### src/rtl/hazard_ctrl.sv
// ---------------------------------------------------------------------------
// hazard_ctrl -- pipeline interlock and forwarding controller
//
// Watches the instruction in decode together with the destination/write
// enables of the execute and memory stages. Produces fetch/decode enables,
// flush/bubble controls and operand forwarding selects. Load-use stalls,
// taken-branch flushes and HALT/resume are sequenced by a four-state FSM
// with a 3-bit down-counter. Outputs are combinational from the registered
// state and the current inputs, so a hazard is acted on in the cycle it is
// detected.
//
// Parameters:
//   LOAD_LAT  stall cycles inserted on a load-use hazard (1..7)
//   FLUSH_CYC bubble cycles inserted after a taken branch/jump (1..3)
//   CNT_W     width of the optional performance counters
//
// Ports:
//   clk, rst                 rising-edge clock, asynchronous active-low reset
//   id_rs1/id_rs2, id_use*   decode source registers and their read flags
//   id_halt                  decode instruction is HALT
//   ex_dest/ex_we/ex_load    execute-stage destination, write, load flag
//   mem_dest/mem_we          memory-stage destination and write
//   br_taken                 taken branch/jump resolved in execute (pulse)
//   resume                   leave HALT (pulse)
//   pc_en, ifid_en           fetch PC / fetch-decode register enables
//   ifid_flush, idex_bubble  clear fetch-decode / inject bubble into execute
//   fwd_a, fwd_b             operand sources: 00 regfile, 01 EX, 10 MEM
//   halted                   FSM is in HALT
//   stall_cnt, flush_cnt     performance counters (zero unless enabled)
//
// Optional feature: define HAZARD_CTRL_PERF_EN to build the saturating
// stall/flush performance counters.
// ---------------------------------------------------------------------------
module hazard_ctrl #(
    parameter int LOAD_LAT  = 1,
    parameter int FLUSH_CYC = 1,
    parameter int CNT_W     = 16
) (
    input  logic             clk,
    input  logic             rst,
    input  logic [3:0]       id_rs1,
    input  logic [3:0]       id_rs2,
    input  logic             id_use1,
    input  logic             id_use2,
    input  logic             id_halt,
    input  logic [3:0]       ex_dest,
    input  logic             ex_we,
    input  logic             ex_load,
    input  logic [3:0]       mem_dest,
    input  logic             mem_we,
    input  logic             br_taken,
    input  logic             resume,
    output logic             pc_en,
    output logic             ifid_en,
    output logic             ifid_flush,
    output logic             idex_bubble,
    output logic [1:0]       fwd_a,
    output logic [1:0]       fwd_b,
    output logic             halted,
    output logic [CNT_W-1:0] stall_cnt,
    output logic [CNT_W-1:0] flush_cnt
);

    typedef enum logic [1:0] {
        S_RUN,
        S_STALL,
        S_FLUSH,
        S_HALT
    } state_t;

    localparam logic [2:0] LOAD_RELOAD  = 3'(LOAD_LAT - 1);
    localparam logic [2:0] FLUSH_RELOAD = 3'(FLUSH_CYC - 1);

    state_t     state_q, state_d;
    logic [2:0] cnt_q, cnt_d;
    logic       luh;
    logic [2:0] cnt_dec;

    assign luh = ex_load & ex_we &
                 ((id_use1 & (ex_dest == id_rs1)) | (id_use2 & (ex_dest == id_rs2)));
    assign cnt_dec = cnt_q - 3'd1;

    // NOTE: sequential state uses non-blocking (<=) so every flop samples the
    // pre-edge values; combinational blocks use blocking (=).
    always_ff @(posedge clk or negedge rst) begin
        if (!rst) begin
            state_q <= S_RUN;
            cnt_q   <= 3'd0;
        end else begin
            state_q <= state_d;
            cnt_q   <= cnt_d;
        end
    end

    always_comb begin
        // NOTE: every output of this block gets a default first; a path that
        // left one unassigned would infer a latch.
        state_d     = state_q;
        cnt_d       = cnt_q;
        pc_en       = 1'b1;
        ifid_en     = 1'b1;
        ifid_flush  = 1'b0;
        idex_bubble = 1'b0;
        halted      = 1'b0;

        if (br_taken && (state_q != S_HALT)) begin
            // A taken branch wins over everything outside HALT, including an
            // in-progress stall or flush (which it restarts).
            ifid_flush  = 1'b1;
            idex_bubble = 1'b1;
            if (FLUSH_CYC > 1) begin
                state_d = S_FLUSH;
                cnt_d   = FLUSH_RELOAD;
            end else begin
                state_d = S_RUN;
                cnt_d   = 3'd0;
            end
        end else begin
            unique case (state_q)
                S_RUN: begin
                    if (luh) begin
                        pc_en       = 1'b0;
                        ifid_en     = 1'b0;
                        idex_bubble = 1'b1;
                        // With a single cycle the load has moved on by the next
                        // edge, so there is nothing left to count down.
                        if (LOAD_LAT > 1) begin
                            state_d = S_STALL;
                            cnt_d   = LOAD_RELOAD;
                        end
                    end else if (id_halt) begin
                        // HALT itself proceeds into execute; fetch freezes.
                        pc_en   = 1'b0;
                        ifid_en = 1'b0;
                        state_d = S_HALT;
                    end
                end
                S_STALL: begin
                    pc_en       = 1'b0;
                    ifid_en     = 1'b0;
                    idex_bubble = 1'b1;
                    cnt_d       = cnt_dec;
                    if (cnt_dec == 3'd0) state_d = S_RUN;
                end
                S_FLUSH: begin
                    ifid_flush  = 1'b1;
                    idex_bubble = 1'b1;
                    cnt_d       = cnt_dec;
                    if (cnt_dec == 3'd0) state_d = S_RUN;
                end
                S_HALT: begin
                    halted      = 1'b1;
                    pc_en       = 1'b0;
                    ifid_en     = 1'b0;
                    idex_bubble = 1'b1;
                    if (resume) begin
                        // Discard the HALT still sitting in decode; the PC is
                        // held so the following instruction is fetched next.
                        ifid_flush = 1'b1;
                        state_d    = S_RUN;
                    end
                end
                default: state_d = S_RUN;
            endcase
        end

        // Reset overrides the combinational outputs while rst is low.
        if (!rst) begin
            pc_en       = 1'b0;
            ifid_en     = 1'b0;
            ifid_flush  = 1'b1;
            idex_bubble = 1'b1;
            halted      = 1'b0;
        end
    end

    // Forwarding: EX beats MEM; a load in EX has no result yet (that case is
    // the load-use stall instead).
    always_comb begin
        fwd_a = 2'b00;
        fwd_b = 2'b00;
        if (id_use1 && ex_we && !ex_load && (ex_dest == id_rs1)) fwd_a = 2'b01;
        else if (id_use1 && mem_we && (mem_dest == id_rs1))     fwd_a = 2'b10;
        if (id_use2 && ex_we && !ex_load && (ex_dest == id_rs2)) fwd_b = 2'b01;
        else if (id_use2 && mem_we && (mem_dest == id_rs2))     fwd_b = 2'b10;
        if (!rst) begin
            fwd_a = 2'b00;
            fwd_b = 2'b00;
        end
    end

`ifdef HAZARD_CTRL_PERF_EN
    logic [CNT_W-1:0] stall_cnt_q, stall_cnt_d;
    logic [CNT_W-1:0] flush_cnt_q, flush_cnt_d;

    always_comb begin
        stall_cnt_d = stall_cnt_q;
        flush_cnt_d = flush_cnt_q;
        if (!pc_en && !halted && (stall_cnt_q != '1)) stall_cnt_d = stall_cnt_q + 1'b1;
        if (ifid_flush && (flush_cnt_q != '1))       flush_cnt_d = flush_cnt_q + 1'b1;
    end

    always_ff @(posedge clk or negedge rst) begin
        if (!rst) begin
            stall_cnt_q <= '0;
            flush_cnt_q <= '0;
        end else begin
            stall_cnt_q <= stall_cnt_d;
            flush_cnt_q <= flush_cnt_d;
        end
    end

    assign stall_cnt = stall_cnt_q;
    assign flush_cnt = flush_cnt_q;
`else
    assign stall_cnt = '0;
    assign flush_cnt = '0;
`endif

endmodule
### config.mk
export PLATFORM = asap7
export DESIGN_NAME = hazard_ctrl
export DESIGN_NICKNAME = d
export VERILOG_FILES = /design/src/rtl/hazard_ctrl.sv
export SDC_FILE = /design/constraint.sdc
export NUM_CORES = 1
export LEC_CHECK = 0
export BUFFER_PORTS_ARGS = -buffer_cell BUFx3_ASAP7_75t_R
export CORE_MARGIN = 1
export CORE_UTILIZATION = 35
export CORNER = BC
export CTS_CLUSTER_SIZE = 20
export DETAILED_ROUTE_END_ITERATION = 7
export PLACE_DENSITY = 0.77
export SETUP_SLACK_MARGIN = 50.0
export SYNTH_ARGS = -nofsm -noshare
export SYNTH_HDL_FRONTEND = slang
export SYNTH_SLANG_ARGS = --single-unit
### constraint.sdc
# times in ps, capacitances in fF
create_clock -name clk -period 360 [get_ports clk]
set_clock_uncertainty 5 [all_clocks]
set_input_delay 36 -clock clk [delete_from_list [all_inputs] [get_ports clk]]
set_output_delay 36 -clock clk [all_outputs]
set_load 0.5 [all_outputs]
=== Word level (Yosys, flattened, before mapping) ===
Cells that the tools add are included.
W data, S select, Z words.

* RAM bits: 0
* Bits in latches: 0
* Word-level logic and storage cells: 69
* Memories: 0
* Input bits: 26
* Output and inout bits: 41
* Memory bits (read-only): 0
* Bits in registers: 5

* Shift operators: 0
* Add/sub/neg operators: 1
* Divide/modulo/power cells: 0
* Reductions and logical operators: 19
* Multiply operators: 0
* Bitwise operators: 5
* Eq/ne operators: 12
* Order comparisons: 0
* Multiplexer cells: 30

{| class="wikitable"
|+ Operators by type and width
! operator !! count
|-
| $mux W2 || 11
|-
| $eq A4 B4 Y1 || 4
|-
| $mux W1 || 13
|-
| $logic_and A1 B1 Y1 || 11
|-
| $ne A3 B3 Y1 const B || 3
|-
| $mux W3 || 2
|-
| $pmux W1 S2 || 3
|-
| $pmux W2 S3 || 1
|-
| $and A1 B1 Y1 || 4
|-
| $eq A2 B2 Y1 const B || 2
|-
| $reduce_and A4 Y1 || 1
|-
| $reduce_or A2 Y1 || 2
|-
| $logic_not A3 Y1 || 1
|-
| $ne A3 B1 Y1 const B || 1
|-
| $reduce_or A3 Y1 || 1
|-
| $sub A3 B1 Y3 const B || 1
|-
| $eq A2 B1 Y1 const B || 1
|-
| $logic_not A2 Y1 || 1
|-
| $ne A2 B2 Y1 const B || 1
|-
| $reduce_bool A2 Y1 || 1
|-
| $logic_not A1 Y1 || 1
|-
| $or A1 B1 Y1 || 1
|}

=== Depth between registers and ports, before layout ===
Gate-level depths: netlist of run 1.

* Word-level depth: 8
* Mapped depth: 6
* Depth with buffers taken out: 5

=== Least setup slack after synthesis of run 1 ===
Ideal clock, no wire load.

* Path type: input to output
* Start: in ex_dest[3]
* End: out pc_en
* Arrival time: 146.7 ps
* Stages on the path: 6
* Required time: 319.0 ps
* Path slack: 172.3 ps
* Path buffers: 1
* Cell sequence: INVx1 AO222x2 OR4x1 AO21x1 AND4x1 BUFx2

* Longest elaborated chain between the ends: 8
* Elaborated cells on any way between the ends: 10
* Classes of those cells: eq/ne: 2; mux: 4; bitwise: 4

{| class="wikitable"
|+ Ends and longest elaborated chain
! what !! RTL line !! text
|-
| from (decl) || 46 || <nowiki>input logic [3:0] ex_dest,</nowiki>
|-
| $eq A4 B4 Y1 || 80 || <nowiki>((id_use1 & (ex_dest == id_rs1)) | (id_use2 & (ex_dest == id_rs2)));</nowiki>
|-
| $and A1 B1 Y1 || 80 ||
|-
| $or A1 B1 Y1 * || 80 ||
|-
| $and A1 B1 Y1 * || 79 || <nowiki>assign luh = ex_load & ex_we &</nowiki>
|-
| $mux W1 * || -- ||
|-
| $pmux W1 S2 * || -- ||
|-
| $mux W1 * (2 in series) || -- ||
|-
| to (decl) || 53 || <nowiki>output logic pc_en,</nowiki>
|}

Every way passes the cells marked *; elsewhere a longest branch is shown, timed or not.

=== Final worst setup path of run 1 ===
* Start: in ex_dest[1]
* End: out fwd_a[1]

* Longest elaborated chain between the ends: 4

{| class="wikitable"
|+ Ends and longest elaborated chain
! what !! RTL line !! text
|-
| $eq A4 B4 Y1 || 182 || <nowiki>if (id_use1 && ex_we && !ex_load && (ex_dest == id_rs1)) fwd_a = 2'b01;</nowiki>
|-
| $logic_and A1 B1 Y1 || 182 ||
|-
| $mux W2 || 182 ||
|-
| $mux W2 || 186 || <nowiki>if (!rst) begin</nowiki>
|-
| to (decl) || 57 || <nowiki>output logic [1:0] fwd_a,</nowiki>
|}

No other way between the ends.

==> impl_metrics.json, run 1 <==
{
  "p_leak_nw": 6.72,
  "startpoint_type": "input pin",
  "post-route-period-util_pct": 57.4,
  "run_status": "completed",
  "synthXorXnorAreaFrac_pct": 25.3,
  "start_util_pct": 37.3,
  "seqPwrFrac_pct": 12.5,
  "syn_to_final_growth_pct": 35.4,
  "gp_congestion": 0.471,
  "pin_count": 67,
  "drv_cap": 0,
  "path_max_fanout": 4,
  "grt_pass1_vias": 797,
  "period_needed_ps": 207,
  "port_buffers": 34,
  "cp_top_family": "simple AND/OR/NAND/NOR gates",
  "max_freq_mhz": 4840,
  "crit_top_cell": "BUFx3",
  "r2r_cells": 2,
  "synth_area_um2": 8.24,
  "rsz0062_at_grt": "no",
  "peakVddDrop_mv": 1.21,
  "gr-total-overflow": 0,
  "synthCells": 86,
  "dpl.hpwl_um": 185,
  "place_ws_ps": 153,
  "drive_gt1_share_pct": 44.9,
  "nNetsFinal": 146,
  "die_height_um": 6.85,
  "final_area_um2": 11.2,
  "regMostFlops": "state_q",
  "chipWidth_um": 6.85,
  "grt_max_degree": 8,
  "multi_input_area_um2": 5.07,
  "setup_viol": 0,
  "power_density_nw_per_um2": 3490,
  "ctsResizeCount": 0,
  "finalHoldViolations": 0,
  "slowest_delay_ps": 35,
  "synth_top_area_cell": "BUFx2",
  "fill_cells": 147,
  "diodes": 0,
  "synth_compound_area_share_pct": 9.73,
  "clkTransAtPathRegs_ps": 0.1,
  "vias": 678,
  "final_common_cell": "BUFx3",
  "p_switching_w": 0.0000139,
  "regToRegSetupSlack_ps": 248,
  "sw_frac_of_total_pct": 35.6,
  "reg.largest.list": "state_q: 1 flops",
  "clock_power_share_pct": 0,
  "synth.top_cell.area_share_pct": 29.2,
  "internal-power_w": 0.0000251,
  "largest_register_ff_count": 1,
  "r2r_start": "state_q[0]$_DFFE_PN0P_",
  "ys_seq_elements": 1,
  "cts_setup_buffers": 0,
  "setup_ws_ps": 153,
  "avgRoutedWirePerCell_um": 1.25,
  "synth_fa_ha_area_share_pct": 0,
  "clk_latency_ps": 0.05,
  "dieArea_um2": 46.9,
  "gr-usage-all-layers_pct": 4.75,
  "route.detailed.drc": 0,
  "placed_area_um2": 11.2,
  "cpMaxStageDelayCell": "OR4x1",
  "cts_hold_buf": 0,
  "path_buf_inv": 3,
  "hold_ws_ps": 27.7,
  "ant_nets": 0,
  "yosys.area_share.simple_pct": 26.5,
  "pwr-share-comb_pct": 87.5,
  "ff_latch_area_um2": 0.379,
  "drt_iter0_drc": 13,
  "synth_comb_area_leader": "buffers and inverters",
  "avgViaCountPerCell": 4.46,
  "slew_violations": 0,
  "worstMarginPinSlew_ps": 42.2,
  "end_kind": "output pin",
  "avgSynthCellArea_um2": 0.0958,
  "core-area_um2": 22.1,
  "yosysUniqueCellTypes": 21,
  "placementRows": 17,
  "final_cell_mix": "BUFx3, TIELOx1, XNOR2x2",
  "required_ps": 319,
  "hold_path_class": "input pin to asynchronous set/reset pin",
  "yosysWarnings": 1,
  "grt_pass1_wl_um": 308,
  "synthTopCellsByArea": "BUFx2, XNOR2x2, XOR2x2",
  "critPathKind": "input pin to output pin",
  "yosysSeqAreaShare_pct": 4.60,
  "setup-tns-final_ps": 0,
  "r2r_end": "state_q[0]$_DFFE_PN0P_",
  "routed_wl_um": 190,
  "path_cells": "BUFx3 -> INVx2 -> AO222x2 -> OR4x1 -> OR3x1 -> AND3x2 -> BUFx3",
  "critPathArrivalTime_ps": 166,
  "slew_headroom_pct": 86.8,
  "first_pass_iters": 3
}
==> layout make-up <==
| type | count | share of cell area, % |
|---|---|---|
| sequential | 1 | 3.40 |
| inverter | 6 | 2.61 |
| timing repair buffer | 34 | 26.7 |
| tie | 33 | 12.9 |
| tap | 34 | 8.89 |
| multi-input combinational | 44 | 45.5 |
==> power groups by stage <==
stage | Sequential (W) | Combinational [W] | Clock [W]
floorplan | 0.00000478 | 0.0000261 | 0
global route | 0.00000491 | 0.0000359 | 0
finish | 0.00000488 | 0.0000340 | 0
global placement | 0.00000484 | 0.0000336 | 0
CTS | 0.00000487 | 0.0000339 | 0
detailed placement | 0.00000486 | 0.0000338 | 0
==> layer usage <==
metal | GRT usage, % | vias up | routed length, um | share of wire (%)
M7 | 0 | - | 0 | 0
M6 | 0 | 0 | 0 | 0
M5 | 3.68 | 0 | 26 | 14
M4 | 2.92 | 29 | 28 | 15
M3 | 7.99 | 73 | 72 | 38
M2 | 9.11 | 298 | 62 | 33
M1 | - | 278 | - | -
==> worst max path at each step <==
stage,startpoint,end,slack [ps],cells after the start
2_1_floorplan,ex_dest[3],pc_en,172,6
3_3_place_gp,ex_dest[1],fwd_a[1],154,7
3_5_place_dp,ex_dest[1],fwd_a[1],153,7
4_1_cts,ex_dest[1],fwd_a[1],153,7
5_1_grt,ex_dest[3],fwd_a[1],149,7
6_report,ex_dest[1],fwd_a[1],153,7
==> worst register-to-register path: cells and delay by family, from the launching register on <==
family / cells / stage delay (ps)
AOI/OAI and AO/OA: 1 / 16
DFF: 1 / 52
and+or+nand+nor: 1 / 24
==> metrics by stage <==
stage,std cells,util (%),power [W]
after floorplan,117,-,0.0000309
after global placement,152,50.6,0.0000385
after detailed placement,152,50.6,0.0000387
after CTS,152,50.6,0.0000388
after global routing,152,50.6,0.0000408
final,152,50.6,0.0000389
==> synth_stat cells <==
master,number
BUFx2,33
AND4x1,3
XOR2x2,4
AND3x2,1
TIEHIx1,1
OAI21x1,1
OR2x2,1
OR4x1,2
TIELOx1,1
NOR2x1,4
DFFASRHQNx1,1
INVx2,2
AO21x2,1
XNOR2x2,9
AO222x2,1
AO21x1,3
OR3x1,3
INVx1,4
AND3x1,5
NAND2x1,5
OAI22x1,1
==> kinds of logic after synthesis <==
kind of cell,Yosys count
buffers and inverters,39
AOI/OAI and AO/OA,7
xor gates and xnor gates,13
and+or+nand+nor,24
other,2
DFF,1
Power figures use the tool's default switching activity.
==> inputs of run 2 (changes only) <==
ABC_AREA = 1   (was not set)
CORE_UTILIZATION = 34   (was 35)
clock period = 170 ps   (was 360 ps; I/O delays follow)
==> impl_metrics.json, run 2 <==
{
  "regMostFlops": "state_q",
  "worstMarginPinSlew_ps": 22.9,
  "cts_hold_buf": 0,
  "synthCells": 85,
  "final_cell_mix": "TIELOx1, BUFx3, XNOR2x1, XOR2x2",
  "drv_cap": 0,
  "critPathKind": "input pin to output pin",
  "grt_pass1_vias": 736,
  "yosysUniqueCellTypes": 17,
  "wl_m4_um": 40,
  "top_layer": "M5",
  "dpl.hpwl_um": 189,
  "ys.flop_type": "DFFASRHQNx1",
  "port_buffers": 34,
  "required_ps": 148,
  "yosysWarnings": 1,
  "wl_m3_um": 89,
  "route.detailed.drc": 0,
  "core-area_um2": 24.4,
  "syn_to_final_growth_pct": 48.1,
  "post-route-period-util_pct": 82.2,
  "die_height_um": 7.08,
  "power_density_nw_per_um2": 7400,
  "rsz0062_at_grt": "yes",
  "hold_path_class": "input pin to asynchronous set/reset pin",
  "final_common_cell": "TIELOx1",
  "final_core_util_pct": 53.2,
  "p_total_w": 0.0000960,
  "final_area_um2": 13.0,
  "nNetsFinal": 146,
  "clk_latency_ps": 0.1,
  "end_kind": "output pin",
  "grt_pass1_wl_um": 327,
  "synth.top_cell.area_share_pct": 28.3,
  "placementRows": 18,
  "path_max_fanout": 3,
  "period_needed_ps": 140,
  "diodes": 0,
  "vias": 685,
  "regToRegSetupSlack_ps": 57,
  "slew_headroom_pct": 92.9,
  "r2r_start": "state_q[0]$_DFFE_PN0P_",
  "ant_nets": 0,
  "start_util_pct": 35.9,
  "synth_common_cells": "BUFx2, XNOR2x1, XOR2x2, NOR2x1",
  "gr-total-overflow": 0,
  "finalHoldViolations": 0,
  "r2r_cells": 3,
  "fill_cells": 130,
  "p_leak_nw": 8.56,
  "hold_ws_ps": 11.9,
  "avgViaCountPerCell": 4.45,
  "first_pass_iters": 1,
  "gp_congestion": 0.481,
  "placed_area_um2": 11.7,
  "run_status": "completed",
  "largest_register_ff_count": 1,
  "clkTransAtPathRegs_ps": 0.4,
  "dieArea_um2": 50.1,
  "routed_wl_um": 202,
  "synthTopCellsByArea": "BUFx2, XNOR2x1, XOR2x2",
  "setup_viol": 0,
  "r2r_end": "state_q[0]$_DFFE_PN0P_",
  "max_freq_mhz": 7160,
  "avgSynthCellArea_um2": 0.103,
  "ys_async_sr_fraction_pct": 100,
  "setup-tns-final_ps": 0,
  "synth_top_area_cell": "BUFx2",
  "reg.largest.list": "state_q: 1 flops",
  "gr-usage-all-layers_pct": 4.93,
  "critPathArrivalTime_ps": 118,
  "wirelength_m2_um": 58,
  "avgRoutedWirePerCell_um": 1.31,
  "chipWidth_um": 7.08,
  "pin_count": 67,
  "yosysMostFrequentCell": "BUFx2",
  "ys_seq_elements": 1,
  "synth_area_um2": 8.76,
  "grt_max_degree": 9,
  "drt_iter0_drc": 0,
  "drive_gt1_share_pct": 41.5,
  "startpoint_type": "input pin",
  "peakVddDrop_mv": 2.45,
  "yosysSeqAreaShare_pct": 4.33,
  "slew_violations": 0
}
run 2: cell types whose count changed after synthesis, sizes merged, moves of 2 or more:
cell and delta:
AND4 -3, XOR2 +4, OR3 -3, AND3 -3, OR4 -2, AND2 +3
NOR2 +3, INV -2, AOI21 +2, OR5 +2, NAND3 +4, AO21 -3
run 2: worst max-delay path by stage:
| stage | cells past startpoint | start | to |
|---|---|---|---|
| 4_1_cts | 8 | ex_dest[1] | ifid_en |
| 3_3_place_gp | 8 | ex_dest[1] | ifid_en |
| 3_5_place_dp | 8 | ex_dest[1] | ifid_en |
| 6_report | 8 | id_rs2[1] | idex_bubble |
| 2_1_floorplan | 7 | ex_dest[1] | pc_en |
| 5_1_grt | 8 | ex_dest[1] | idex_bubble |
run 2: cells by family after synthesis:
logic type	synth area share [%]
flops	4.33
xor+xnor	30.6
buf+inv	30.3
simple gates	28.6
other cells	0.998
compound gates	5.16
run 2: routing by layer:
metal | vias to the layer above | global-route usage [%]
M1 | 258 | -
M2 | 326 | 8.63
M3 | 77 | 9.63
M4 | 24 | 4.26
M5 | 0 | 1.79
M6 | 0 | 0
M7 | - | 0
run 2: layout make-up:
class                           count  area, um^2  area share (%)
Tie cell                           33        1.44            11.1
Sequential cell                     1       0.379            2.92
Inverter                            4       0.175            1.35
Multi-Input combinational cell     44        5.64            43.5
Timing Repair Buffer               36        4.29            33.0
Tap cell                           36        1.05            8.09
run 2: worst max-delay path, stage by stage:
cell,delay (ps)
BUFx6f,10
XNOR2x1,15
NAND3x1,13
NOR2x1,12
OAI21x1,16
BUFx3,16
NAND2x1,6
BUFx3,12
run 2: power breakdown:
part	switching [W]	internal [W]	total [W]
clock network	0	0	0
registers	0.000000815	0.00000819	0.00000901
logic	0.0000330	0.0000540	0.0000870
total	0.0000338	0.0000622	0.0000960
run 2: per-stage QoR:
step | setup WS, ps | std cells
floorplan | 45.0 | 116
CTS | 26.9 | 154
finish | 30.2 | 154
global route | 25.2 | 154
detailed placement | 23.7 | 152
global placement | 25.6 | 152
run 2: timing repair:
action	4_1_cts	5_1_grt
setup buffers	2	0
endpoints found under the setup margin	9	9
hold endpoints to repair	0	0
resized for setup	22	5
pin swaps	16	13
